==> src/rtl/dmem_arb_pkg.sv <==
// dmem_arb_pkg: shared types and constants for the data-memory arbiter.
package dmem_arb_pkg;
  localparam int NUM_REQ = 2;
  localparam int WORD_BYTES = 4;
  typedef enum logic [1:0] {IDLE, ACCESS, RMW_WRITE} dmem_arb_state_t;
  typedef struct packed {
    logic                    we;
    logic [WORD_BYTES-1:0]   be;
    logic [31:0]             addr;
    logic [WORD_BYTES*8-1:0] wdata;
  } dmem_req_t;
endpackage

==> src/rtl/dmem_be_merge.sv <==
// dmem_be_merge: byte-lane merge, lane k taken from i_new when i_be[k] is set, else from i_old.
module dmem_be_merge
  import dmem_arb_pkg::*;
(
  input  logic [WORD_BYTES*8-1:0] i_old,
  input  logic [WORD_BYTES*8-1:0] i_new,
  input  logic [WORD_BYTES-1:0]   i_be,
  output logic [WORD_BYTES*8-1:0] o_merged
);
  for (genvar k = 0; k < WORD_BYTES; k++) begin : g_lane
    assign o_merged[8*k +: 8] = i_be[k] ? i_new[8*k +: 8] : i_old[8*k +: 8];
  end
endmodule

==> src/rtl/dmem_arbiter.sv <==
// dmem_arbiter: two-requester valid/ready arbiter for a full-word-write data memory, with RMW for partial stores.
// Define DMEM_ARB_RR_EN for round-robin arbitration; otherwise requester 0 has fixed priority.
module dmem_arbiter
  import dmem_arb_pkg::*;
#(
  parameter int ADDR_WIDTH = 32,
  parameter int DATA_WIDTH = 32
) (
  input  logic                                 clk_i,
  input  logic                                 rst_i,
  input  logic [NUM_REQ-1:0]                   req_valid_i,
  output logic [NUM_REQ-1:0]                   req_ready_o,
  input  logic [NUM_REQ-1:0]                   req_we_i,
  input  logic [NUM_REQ-1:0][WORD_BYTES-1:0]   req_be_i,
  input  logic [NUM_REQ-1:0][ADDR_WIDTH-1:0]   req_addr_i,
  input  logic [NUM_REQ-1:0][DATA_WIDTH-1:0]   req_wdata_i,
  output logic [NUM_REQ-1:0]                   rsp_valid_o,
  output logic [DATA_WIDTH-1:0]                rsp_rdata_o,
  output logic                                 mem_write_en_o,
  output logic [ADDR_WIDTH-1:0]                mem_addr_o,
  output logic [DATA_WIDTH-1:0]                mem_write_data_o,
  input  logic [DATA_WIDTH-1:0]                mem_read_data_i
);
  dmem_arb_state_t r_state, w_next;
  dmem_req_t r_req;
  logic r_grant, w_win, w_hs, w_partial;
  logic [DATA_WIDTH-1:0] r_old, r_rdata, w_merged;
  logic [NUM_REQ-1:0] r_rsp;
`ifdef DMEM_ARB_RR_EN
  logic r_last;
  assign w_win = &req_valid_i ? ~r_last : req_valid_i[1];
  always_ff @(posedge clk_i) begin
    if (rst_i) r_last <= 1'b1;
    else if (w_hs) r_last <= w_win;
  end
`else
  assign w_win = ~req_valid_i[0];
`endif
  assign w_hs = (r_state == IDLE) && |req_valid_i && !rst_i;
  assign req_ready_o = w_hs ? (w_win ? 2'b10 : 2'b01) : '0;
  assign w_partial = r_req.we && r_req.be != '1 && r_req.be != '0;
  dmem_be_merge u_merge (
    .i_old(r_old), .i_new(r_req.wdata), .i_be(r_req.be), .o_merged(w_merged)
  );
  always_comb begin
    w_next = IDLE;
    mem_write_en_o = 1'b0;
    mem_write_data_o = r_req.wdata;
    if (r_state == IDLE) w_next = w_hs ? ACCESS : IDLE;
    if (r_state == ACCESS) w_next = w_partial ? RMW_WRITE : IDLE;
    if (r_state == ACCESS) mem_write_en_o = r_req.we && r_req.be == '1;
    if (r_state == RMW_WRITE) mem_write_en_o = 1'b1;
    if (r_state == RMW_WRITE) mem_write_data_o = w_merged;
  end
  always_ff @(posedge clk_i) begin
    if (rst_i) begin
      r_state <= IDLE;
      r_req   <= '0;
      r_grant <= 1'b0;
      r_old   <= '0;
      r_rdata <= '0;
      r_rsp   <= '0;
    end else begin
      r_state <= w_next;
      r_rsp   <= '0;
      if (w_hs) begin
        r_grant <= w_win;
        r_req   <= '{we: req_we_i[w_win], be: req_be_i[w_win],
                     addr: 32'(req_addr_i[w_win]), wdata: req_wdata_i[w_win]};
      end
      if (r_state == ACCESS) r_old <= mem_read_data_i;
      if (r_state == ACCESS && !w_partial) begin
        r_rsp[r_grant] <= 1'b1;
        r_rdata <= r_req.we ? '0 : mem_read_data_i;
      end
      if (r_state == RMW_WRITE) begin
        r_rsp[r_grant] <= 1'b1;
        r_rdata <= '0;
      end
    end
  end
  assign rsp_valid_o = r_rsp;
  assign rsp_rdata_o = r_rdata;
  assign mem_addr_o  = ADDR_WIDTH'(r_req.addr);
endmodule

==> config.mk <==
export PLATFORM = asap7
export DESIGN_NAME = dmem_arbiter
export DESIGN_NICKNAME = d
export VERILOG_FILES = /design/src/rtl/dmem_arb_pkg.sv /design/src/rtl/dmem_be_merge.sv /design/src/rtl/dmem_arbiter.sv
export SDC_FILE = /design/constraint.sdc
export NUM_CORES = 1
export LEC_CHECK = 0
export BUFFER_PORTS_ARGS = -buffer_cell BUFx4_ASAP7_75t_R
export CAP_MARGIN = 40
export CORE_MARGIN = 1.5
export CORE_UTILIZATION = 58
export CORNER = WC
export CTS_CLUSTER_SIZE = 25
export DETAILED_ROUTE_END_ITERATION = 8
export PLACE_DENSITY = 0.95
export SYNTH_ARGS = -nofsm -noshare
export SYNTH_HDL_FRONTEND = slang
export SYNTH_SLANG_ARGS = --single-unit
==> constraint.sdc <==
# times in ps, capacitances in fF
create_clock -name clk_i -period 820 [get_ports clk_i]
set_clock_uncertainty 15 [all_clocks]
set_input_delay 82 -clock clk_i [delete_from_list [all_inputs] [get_ports clk_i]]
set_output_delay 82 -clock clk_i [all_outputs]
set_load 1 [all_outputs]
[Word level (Yosys, flattened, before mapping)]
Cells that the tools add are included.
Word-level totals
  output and inout bits: 101
  input bits: 174
  register bits: 138
  logic and storage cells: 58
Cells by class
  magnitude comparators: 3
  bitwise logic cells: 2
  reductions and logical operators: 13
  equality and inequality tests: 4
  multiplexer cells: 27
Operators with widths (count)
  32-bit 2-to-1 mux: 6
  8-bit 2-to-1 mux: 4
  2-bit 2-to-1 mux: 7
  4-bit 2-to-1 mux: 2
  1-bit logical AND: 7
  1-bit 2-to-1 mux: 7
  4-bit equality test (second input constant): 1
  1-bit by 2-bit less-than comparator with 1-bit output (second input constant): 2
  4-bit != test (second input constant): 1
  4-bit nonzero test: 1
  2-bit OR reduction: 2
  2-bit by 1-bit equality test with 1-bit output (second input constant): 1
  2-bit equality test (second input constant): 1
  1-bit logical NOT: 2
  2-bit logical NOT: 1
  2-bit bitwise OR: 1
  1-bit demux with 1-bit select: 1
  1-bit >= comparator (second input constant): 1
  1-bit inverter: 1

[Longest topological paths before layout]
Gate-level depths: netlist (run 1).
  word-level depth: 9
  mapped depth: 6
  mapped depth without buffers: 3

[Hierarchy]
From an unflattened synthesis (run 1), not the netlist that was laid out.
Second synthesis, totals
  cells, all modules: 1080
  area, all modules: 134.690 um2
Modules (own cells, without submodules)
  dmem_arbiter: times used 1, seq. area each 40.241 um2, area each 128.391 um2, cells an instance 1012
  dmem_be_merge: times used 1, seq. area each 0.000 um2, area each 6.299 um2, cells an instance 68

[Least setup slack after synthesis (run 1)]
OpenSTA, ideal clock, no wires.
  path type: reg-to-output
  from: register r_state[1]
  to: output mem_write_data_o[10]
  arrival time: 299.2 ps
  stages on the path, launching flop included: 7
  buffers on the path: 3
  setup slack: 423.8 ps
  data required time: 723.0 ps
  path through: DFFHQNx1 BUFx6f INVx2 BUFx2 BUFx2 AND4x1 AOI21x1
On the way
  word-level cells in the longest chain between the ends: 2
Ends and longest elaborated chain
  start: declaration: RTL line dmem_arbiter.sv:24  | dmem_arb_state_t r_state, w_next;
  start signal: assignment: RTL line dmem_arbiter.sv:64  | r_state <= w_next;
  2-bit equality test: RTL line dmem_arbiter.sv:53  | if (r_state == RMW_WRITE) mem_write_data_o = w_merged;
  32-bit 2-to-1 mux: RTL line dmem_arbiter.sv:53
  end: declaration: RTL line dmem_arbiter.sv:21  | output logic [DATA_WIDTH-1:0] mem_write_data_o,
No other way between the ends.

[Final worst setup path (run 1)]
  from: register r_state[0]
  to: output mem_write_data_o[1]
Same word-level chain as after synthesis.

==> results of run 1 <==
cell type report:
cell class / instances / area [um2] / area share (%)
Inverter: 108 / 4.88 / 3.18
Tap cell: 108 / 3.15 / 2.05
Clock buffer: 23 / 5.44 / 3.54
Multi-Input combinational cell: 559 / 69.3 / 45.1
Sequential cell: 138 / 40.3 / 26.2
Clock inverter: 8 / 1.15 / 0.749
Timing Repair Buffer: 289 / 29.5 / 19.2
power by group through the flow:
stage	registers, mW	logic [mW]	clock network [mW]
global route	0.183	0.107	0.189
CTS	0.183	0.103	0.184
finish	0.183	0.103	0.183
detailed placement	0.188	0.102	0
floorplan	0.185	0.0784	0
global placement	0.188	0.101	0
kinds of logic (layout without fill, tap and decap cells):
kind of cell           after synthesis  count (layout)  synth area share (%)
buffers and inverters              294             428                  15.5
flip-flops                         138             138                  31.0
AND/OR/NAND/NOR                    317             317                  23.4
AO/OA/AOI/OAI                      242             242                  30.1
state kept, by name, summed over array words and instances, names as in the netlist:
name / flops
r_req: 37
rsp_rdata_o: 32
r_state: 2
r_grant: 1
r_old: 32
rsp_valid_o: 2
mem_addr_o: 32
layer usage:
layer	part of all wire (%)	GRT usage (%)	vias up
M6	0	0	0
M7	0	0	-
M3	45	20.1	741
M5	6.6	4.75	0
M1	-	-	3795
M2	33	23.5	5166
M4	15	6.94	172
worst register-to-register path, delay by kind of cell (launching register included):
family          cells  stage delay, ps
simple gates        1              81
compound gates      2             196
flops               1             134
buf+inv             1              94
worst paths after layout:
kind                                      start                   to
worst max-delay path                 r_state[0]  mem_write_data_o[1]
worst min-delay path            req_wdata_i[36]             r_req[4]
worst max register to register        r_req[64]      rsp_rdata_o[25]
worst min register to register   mem_addr_o[29]       mem_addr_o[29]
cells in the final DEF, fill, tap and decap left out, types with 3 or more instances in the layout:
cell type | Yosys | layout
BUFx2_ASAP7_75t_R | 168 | 7
OR4x1_ASAP7_75t_R | 4 | 4
BUFx24_ASAP7_75t_R | 0 | 4
BUFx6f_ASAP7_75t_R | 11 | 4
AND2x2_ASAP7_75t_R | 34 | 34
BUFx4_ASAP7_75t_R | 0 | 275
DFFHQNx1_ASAP7_75t_R | 138 | 135
INVx1_ASAP7_75t_R | 106 | 104
AND3x1_ASAP7_75t_R | 35 | 35
OR3x1_ASAP7_75t_R | 70 | 70
BUFx10_ASAP7_75t_R | 0 | 17
AND4x1_ASAP7_75t_R | 170 | 170
OA211x2_ASAP7_75t_R | 34 | 34
OAI21x1_ASAP7_75t_R | 3 | 3
AOI21x1_ASAP7_75t_R | 102 | 102
INVx3_ASAP7_75t_R | 0 | 5
OA31x2_ASAP7_75t_R | 69 | 69
OA221x2_ASAP7_75t_R | 32 | 32
timing repair:
action,CTS,global route
gates resized for setup,0,0
hold buffers,1,0
hold endpoints to repair,2,0
setup buffers,0,0
through the flow:
step	instances	instance area, um2	setup WS [ps]	hold WS [ps]	utilization [%]
after CTS	1233	154	173	12.1	70.7
after floorplan	991	130	424	80.0	-
final	1233	154	171	14.6	70.7
after global placement	1201	147	238	95.9	67.7
after global routing	1233	154	149	8.30	70.7
after detailed placement	1201	147	227	96.1	67.7
==> out/metrics.cfg, run 1 <==
[synth]
synth.cell_area_um2=130
syn-num-nets=1165
synth.most_common_cell=AND4x1_ASAP7_75t_R
synth_seq_cells=138
async_flop_share_pct=0
synth_seq_area_share_pct=31.0
yosys_most_used_dff=DFFHQNx1_ASAP7_75t_R
synthTopCellsByArea=DFFHQNx1_ASAP7_75t_R, AND4x1_ASAP7_75t_R, OA31x2_ASAP7_75t_R
average_size_of_a_mapped_cell_um2=0.131
yosysWarningCount=1
synthCells=991
synthTopCellsByCount=AND4x1_ASAP7_75t_R, BUFx2_ASAP7_75t_R, DFFHQNx1_ASAP7_75t_R, INVx1_ASAP7_75t_R, AOI21x1_ASAP7_75t_R
area_leader_netlist=DFFHQNx1_ASAP7_75t_R
yosys.area.top_type_share_pct=31.0
ys_types=22

[clock_tree]
cts_num_sinks=138
cts_tree=done
clk_root_buffer_cell=BUFx4_ASAP7_75t_R
cts.clk_slew.worst_paths_ps=25
max_buffers_root_to_sink=2
cts_h_tree_depth=4
clock_latency_ps=123
cts_made_buffers=17

[sta]
fmax_mhz=1540
hold_violations=0
setup_viol_count_final=0
unrepaired_setup_endpoints_after_global_routing=no
post-route-period-util_pct=79.1
timing.slew.headroom_pct=12.5
timing.final.max_slew_violations=0
period_needed_ps=649
tightestPinTransition_ps=280
setup-tns-final_ps=0

[cells_and_area]
share_of_cells_above_drive_strength_1_pct=44.4
n_antenna_cell=0
nFillCells=975
area_growth_syn_to_layout_pct=18.5
finalNetCount=1287

[run]
maxCapViolations=0

[floorplan]
total_die_area_um2=322
design.core.area_um2=217
die-height_um=18.0
initial_utilization_pct=59.7
ioPinCount=275
rows=54
chipWidth_um=18.0

[global_route]
grt_overflow_total=0
global_route.usage.total_pct=11.2
grt_pass1_wl_mm=4.72
grt_pass1_vias=9076
grt_max_degree=114

[drt]
routed_length_on_m2_mm=1.04
first_drt_iteration_drcs=333
wl_m3_mm=1.38
via_count=9874
drt-vias-per-instance=8.01
detail_route.wl_per_cell_um=2.51
drt_pass1_iterations=4
drtAntennaViolNets=0
drc_errors=0
m4_wirelength_um=469
detail_route.wirelength_mm=3.09

[critical_path]
critical-path-slowest-cell=DFFHQNx3_ASAP7_75t_R
critical_path.max_fanout=41
cp_cell_sequence=INVx2 > OR3x1 > AOI21x1 > BUFx4
timing.critical_path.to_type=output pin
critical_path_cell_count=4
critPathMaxStageDelay_ps=117
crit_required_ps=723
path_class=reg -> out
setup.worst_path.start_class=flop
worstPathArrival_ps=552
crit_family=buffers and inverters
timing.reg2reg.setup_slack_ps=292
worst_r2r_path_depth=4
critPathBufInv=2

[pwr]
power_density_mw_per_mm2=3050
power.static_leakage_nw=2070
worst_ir_drop_vdd_mv=1.33
total_switching_power_uw=122
p_comb_share_pct=21.9
sw_frac_of_total_pct=26.0
finalPower_uw=469
power_report.internal_total_uw=345
p_clk_share_pct=39.1
seqPwrFrac_pct=39.0

[place]
dp_hpwl_mm=2.26
place.port_buffers=274
routabilityCongestion=0.563

[hold_path]
worst_hold_path_cells=3
holdCritPathClass=in -> reg

[run_status]
status=finished clean

No activity file was read; power rests on OpenSTA's default activity.
==> run 2, diff against run 1 <==
CORE_UTILIZATION = 55   (was 58)
PLACE_DENSITY = 0.91   (was 0.95)
clock period = 650 ps   (was 820 ps; I/O delays follow)
==> run 2 against run 1 <==
Final cell count is 12% higher; largest power group is now clock; combinational power rose by 43%; critical path depth stayed put; hold slack got worse by 2.7 ps.
==> out/metrics.cfg, run 2 (synthesis gave the netlist of run 1 again) <==
[run_status]
status=finished clean

[floorplan]
design.core.area_um2=232  ; +6.7%
chipWidth_um=18.4  ; +2.2%
rows=56  ; +3.7%
total_die_area_um2=337  ; +4.5%
ioPinCount=275  ; unchanged
die-height_um=18.4  ; +2.2%
initial_utilization_pct=55.9  ; -3.8 points

[place]
place.port_buffers=274  ; unchanged
dpl_cell_area_um2=148  ; +0.68%
routabilityCongestion=0.556  ; -1.2%
dp_hpwl_mm=2.31  ; +2.4%
placed_cells_incl_taps=1214  ; +1.1%

[drt]
drt_pass1_iterations=4  ; unchanged
routed_length_on_m2_mm=1.16  ; +12%
via_count=10700  ; +8.3%
wl_m3_mm=1.64  ; +19%
first_drt_iteration_drcs=319  ; -4.2%
drc_errors=0  ; unchanged
detail_route.wirelength_mm=3.47  ; +12%
m4_wirelength_um=467  ; -0.43%
drtAntennaViolNets=0  ; unchanged
detail_route.wl_per_cell_um=2.51  ; about the same
drt-vias-per-instance=7.71  ; -3.7%

[global_route]
grt_pass1_vias=9804  ; +8.0%
grt_overflow_total=0  ; unchanged
grt_pass1_wl_mm=5.21  ; +10%
grt_max_degree=81  ; -29%
global_route.usage.total_pct=11.9  ; +0.66 points

[pwr]
power_density_mw_per_mm2=3730  ; +22%
worst_ir_drop_vdd_mv=1.88  ; +41%
power.static_leakage_nw=2290  ; +10%

[cells_and_area]
mostFrequentLayoutCell=BUFx4_ASAP7_75t_R
nFillCells=968  ; -0.72%
final_cells=1386  ; +12%
finalNetCount=1435  ; +11%
area_growth_syn_to_layout_pct=28.0
regMostFlops=r_req
postLayoutCellArea_um2=166  ; +8.0%
multi_input_comb_area_um2=69.3  ; unchanged
layout_common_cells=BUFx4_ASAP7_75t_R, AND4x1_ASAP7_75t_R, BUFx2_ASAP7_75t_R, DFFHQNx1_ASAP7_75t_R, INVx1_ASAP7_75t_R
largest_reg_flops=37  ; unchanged
seqCellArea_um2=40.3  ; unchanged
n_antenna_cell=0  ; unchanged
share_of_cells_above_drive_strength_1_pct=50.9  ; +6.5 points

[sta]
unrepaired_setup_endpoints_after_global_routing=no
period_needed_ps=603
timing.slew.headroom_pct=18.2  ; +5.7 points
timing.final.max_slew_violations=0  ; unchanged
tightestPinTransition_ps=262  ; -18.1 ps
post-route-period-util_pct=92.8
setup_viol_count_final=0  ; unchanged
hold_violations=0  ; unchanged
fmax_mhz=1660
setup-tns-final_ps=0  ; unchanged

[clock_tree]
cts_tree=done
cts_h_tree_depth=4  ; unchanged
clock_latency_ps=123  ; about the same
clk_root_buffer_cell=BUFx4_ASAP7_75t_R
cts_setup_buffers=0  ; unchanged
cts_made_buffers=17  ; unchanged
cts_num_sinks=138  ; unchanged
cts.clk_slew.worst_paths_ps=26  ; about the same
max_buffers_root_to_sink=2  ; unchanged

[critical_path]
setup.worst_path.start_class=flop
critical_path.max_fanout=35  ; -15%
timing.critical_path.to_type=output pin
crit_required_ps=570  ; -153 ps
path_class=reg -> out
worstPathArrival_ps=523  ; -28 ps

[hold_path]
holdCritPathClass=in -> reg

[run]
maxCapViolations=0  ; unchanged

[run 2: where the power goes]
part / switching [mW] / total, mW / internal, mW
Combinational: 0.0640 / 0.147 / 0.0809
Clock: 0.0956 / 0.243 / 0.148
Sequential: 0.00956 / 0.228 / 0.218
[run 2: worst max-delay path: stages (launching register included)]
cell and delay, ps:
DFFHQNx2_ASAP7_75t_R 128, BUFx3_ASAP7_75t_R 84, OR3x1_ASAP7_75t_R 108, AOI21x1_ASAP7_75t_R 32, BUFx4_ASAP7_75t_R 44
[run 2: what timing repair did]
item | 4_1_cts | 5_1_grt
gates resized for setup | 0 | 1
hold buffers | 137 | 3
endpoints found under the setup margin | 0 | 3
endpoints found under the hold margin | 71 | 3
[run 2: final timing paths]
check,startpoint,to,cells past startpoint,slack (ps)
hold / removal,mem_read_data_i[8],r_old[8],3,12
hold reg to reg,r_grant,r_grant,2,97
setup reg to reg,r_state[1],mem_addr_o[12],5,136
setup / recovery,r_state[1],mem_write_data_o[17],4,47
[run 2: cell type report]
type                       count  share of cell area [%]
clock buffer                  22                    3.21
clock inverter                10                    1.43
inverter                     108                    2.94
multi-input combinational    559                    41.8
sequential                   138                    24.3
tap                          112                    1.97
timing repair buffer         437                    24.4
[run 2: metrics by stage]
| step | setup slack [ps] | total power [mW] | hold WS, ps | util [%] |
|---|---|---|---|---|
| floorplan | 271 | 0.332 | 63.0 | - |
| global placement | 158 | 0.365 | 95.2 | 63.8 |
| detailed placement | 154 | 0.366 | 96.4 | 63.8 |
| CTS | 19.3 | 0.616 | 0.725 | 71.5 |
| global route | 31.5 | 0.631 | 4.55 | 71.6 |
| finish | 46.6 | 0.618 | 11.9 | 71.6 |
[run 2: layer usage]
metal	vias up	share of wire, %	track usage, %
M7	-	0	0
M6	0	0	0
M5	2	5.9	4.65
M4	188	13	6.25
M3	845	47	23.0
M2	5562	33	24.4
M1	4092	-	-
==> run 3, diff against run 2 <==
SYNTH_HIERARCHICAL = 1   (was not set)
SYNTH_MINIMUM_KEEP_SIZE = 0   (was not set)
==> run 3 against run 2 <==
Via count rose by 5.3%; clock power barely moved; final area grew 2.7%; maximum frequency down 4.8%; synthesized cell count is 9.0% higher; final cell count rose by 6.6%; setup slack got worse by 30 ps; core utilization shrank 0.61 points; sequential cell count unchanged; area after synthesis increased by 3.9%; largest cell class unchanged.
==> out/metrics.cfg, run 3 <==
[run_status]
status=finished clean

[pwr]
worst_ir_drop_vdd_mv=2.46  ; +31%
power.static_leakage_nw=2380  ; +4.0%
power_density_mw_per_mm2=3690  ; -1.1%

[critical_path]
critPathBufInv=2  ; unchanged
critical_path.max_fanout=29  ; -17%
cp_cell_sequence=NAND2x1 > BUFx2 > AO21x1 > BUFx4
setup.worst_path.start_class=flop
timing.critical_path.to_type=output pin
worstPathArrival_ps=554  ; +30 ps
critical-path-slowest-cell=DFFHQNx3_ASAP7_75t_R
path_class=reg -> out
crit_family=flip-flops
crit_required_ps=570  ; about the same
critPathMaxStageDelay_ps=150  ; +23 ps

[synth]
yosys_most_used_dff=DFFHQNx1_ASAP7_75t_R
synth.cell_area_um2=135  ; +3.9%
async_flop_share_pct=0  ; unchanged
synthTopCellsByCount=BUFx2_ASAP7_75t_R, AND4x1_ASAP7_75t_R, DFFHQNx1_ASAP7_75t_R, INVx1_ASAP7_75t_R, AOI21x1_ASAP7_75t_R
synth_seq_area_share_pct=29.9  ; -1.2 points
ys_types=28  ; +27%
area_leader_netlist=DFFHQNx1_ASAP7_75t_R
syn-num-nets=1254  ; +7.6%
synthCells=1080  ; +9.0%
synthTopCellsByArea=DFFHQNx1_ASAP7_75t_R, OA31x2_ASAP7_75t_R, AND4x1_ASAP7_75t_R
average_size_of_a_mapped_cell_um2=0.125  ; -4.7%
yosysWarningCount=33  ; +32
synth.most_common_cell=BUFx2_ASAP7_75t_R
yosys.area.top_type_share_pct=29.9  ; -1.2 points
synth_seq_cells=138  ; unchanged

[drt]
drt_pass1_iterations=4  ; unchanged
drtAntennaViolNets=0  ; unchanged
via_count=11300  ; +5.3%
drc_errors=0  ; unchanged
first_drt_iteration_drcs=279  ; -13%
detail_route.wirelength_mm=3.57  ; +2.6%
detail_route.wl_per_cell_um=2.41  ; -3.7%
drt-vias-per-instance=7.61  ; -1.3%

[place]
routabilityCongestion=0.579  ; +4.0%
dp_hpwl_mm=2.37  ; +2.8%
place.port_buffers=274  ; unchanged

[floorplan]
rows=57  ; +1.8%
die-height_um=18.6  ; +1.6%
total_die_area_um2=348  ; +3.2%
chipWidth_um=18.6  ; +1.6%
initial_utilization_pct=56.1  ; +0.16 points
ioPinCount=275  ; unchanged
design.core.area_um2=240  ; +3.6%

[clock_tree]
cts_tree=done
max_buffers_root_to_sink=2  ; unchanged
cts_setup_buffers=0  ; unchanged
cts_hold_buf=123  ; -10%
clk_root_buffer_cell=BUFx4_ASAP7_75t_R
cts.clk_slew.worst_paths_ps=23  ; -2 ps
clock_latency_ps=124  ; about the same
cts_made_buffers=17  ; unchanged
cts_num_sinks=138  ; unchanged
post_cts_resize_count=0  ; unchanged
cts_h_tree_depth=4  ; unchanged

[global_route]
grt_overflow_total=0  ; unchanged
global_route.usage.total_pct=12.0  ; +0.13 points
grt_pass1_vias=10300  ; +5.4%
grt_pass1_wl_mm=5.42  ; +4.1%
grt_max_degree=100  ; +23%

[cells_and_area]
finalNetCount=1527  ; +6.4%
area_growth_syn_to_layout_pct=26.5
n_antenna_cell=0  ; unchanged
share_of_cells_above_drive_strength_1_pct=52.3  ; +1.3 points
regMostFlops=r_req
mostFrequentLayoutCell=BUFx4_ASAP7_75t_R
largest_reg_flops=37  ; unchanged
layout_common_cells=BUFx4_ASAP7_75t_R, BUFx2_ASAP7_75t_R, AND4x1_ASAP7_75t_R, INVx1_ASAP7_75t_R, DFFHQNx1_ASAP7_75t_R

[hold_path]
holdCritPathClass=in -> reg

[sta]
timing.final.max_slew_violations=0  ; unchanged
finalHoldWorstSlack_ps=5.50  ; -6.44 ps
tightestPinTransition_ps=285  ; +23.3 ps
unrepaired_setup_endpoints_after_global_routing=no
timing.slew.headroom_pct=10.9  ; -7.3 points
setup-tns-final_ps=0  ; unchanged
hold_violations=0  ; unchanged
setup_viol_count_final=0  ; unchanged
post-route-period-util_pct=97.5  ; +4.7 points
period_needed_ps=634  ; +30.4 ps
fmax_mhz=1580  ; -4.8%

[run]
maxCapViolations=0  ; unchanged

-- run 3: cell count changes after synthesis, sizes merged --
cell | previous run | this run
AND2 | 35 | 67
OA21 | 2 | 3
OAI21 | 3 | 1
INV | 108 | 144
AND4 | 170 | 138
AND3 | 35 | 66
NAND2 | 2 | 4
AOI21 | 102 | 70
OR3 | 70 | 65
AO21 | 0 | 64
BUF | 186 | 179
OAI22 | 0 | 1
-- run 3: path summary, 6_finish.rpt --
path / end / slack [ps] / from / cells after the start
hold / removal: r_grant / 6 / rst_i / 4
setup reg to reg: mem_addr_o[9] / 106 / r_state[0] / 5
setup / recovery: mem_write_data_o[0] / 16 / r_state[0] / 4
hold reg to reg: rsp_valid_o[1] / 84 / r_grant / 2
-- run 3: routing by layer --
layer / routed length (um) / part of all wire [%] / GRT usage (%) / vias to the layer above
M1: - / - / - / 4329
M4: 480 / 13 / 6.39 / 180
M2: 1200 / 34 / 25.5 / 5898
M5: 192 / 5.4 / 3.71 / 0
M7: 0 / 0 / 0 / -
M6: 0 / 0 / 0 / 0
M3: 1690 / 47 / 23.3 / 847
-- run 3: tightest hold or removal path, cell delays in order --
cell                 delay, ps
BUFx2_ASAP7_75t_R           20
BUFx4_ASAP7_75t_R           40
AOI21x1_ASAP7_75t_R         15
OA21x2_ASAP7_75t_R          25
-- run 3: logic make-up after synthesis --
kind of cell           Yosys count  share of synthesized area [%]
buffers and inverters          323                           15.4
AO/OA/AOI/OAI                  274                           30.7
AND/OR/NAND/NOR                345                           24.0
flip-flops                     138                           29.9
-- run 3: stage by stage --
stage	power, mW	instances	worst slack, ps	cell area, um2	util [%]
2_1_floorplan	0.338	1080	258	135	-
3_3_place_gp	0.372	1309	145	154	64.0
3_5_place_dp	0.374	1309	143	154	64.0
4_1_cts	0.625	1462	19.1	169	70.5
5_1_grt	0.642	1478	1.40	170	71.0
6_report	0.628	1478	16.2	170	71.0
-- run 3: report_power, final --
| part | leakage, nW | total (mW) | internal (mW) | switching [mW] |
|---|---|---|---|---|
| combinational | 1870 | 0.155 | 0.0852 | 0.0677 |
| clock | 139 | 0.246 | 0.164 | 0.0813 |
| sequential | 374 | 0.228 | 0.219 | 0.00858 |
| total | 2380 | 0.628 | 0.468 | 0.158 |
-- run 3: final cells by class --
| cell class | instances | area, um2 |
|---|---|---|
| Clock buffer | 26 | 6.28 |
| Clock inverter | 4 | 0.321 |
| Fill cell | 1058 | 69.8 |
| Inverter | 144 | 6.52 |
| Multi-Input combinational cell | 619 | 73.6 |
| Sequential cell | 138 | 40.3 |
| Tap cell | 114 | 3.32 |
| Timing Repair Buffer | 433 | 40.0 |
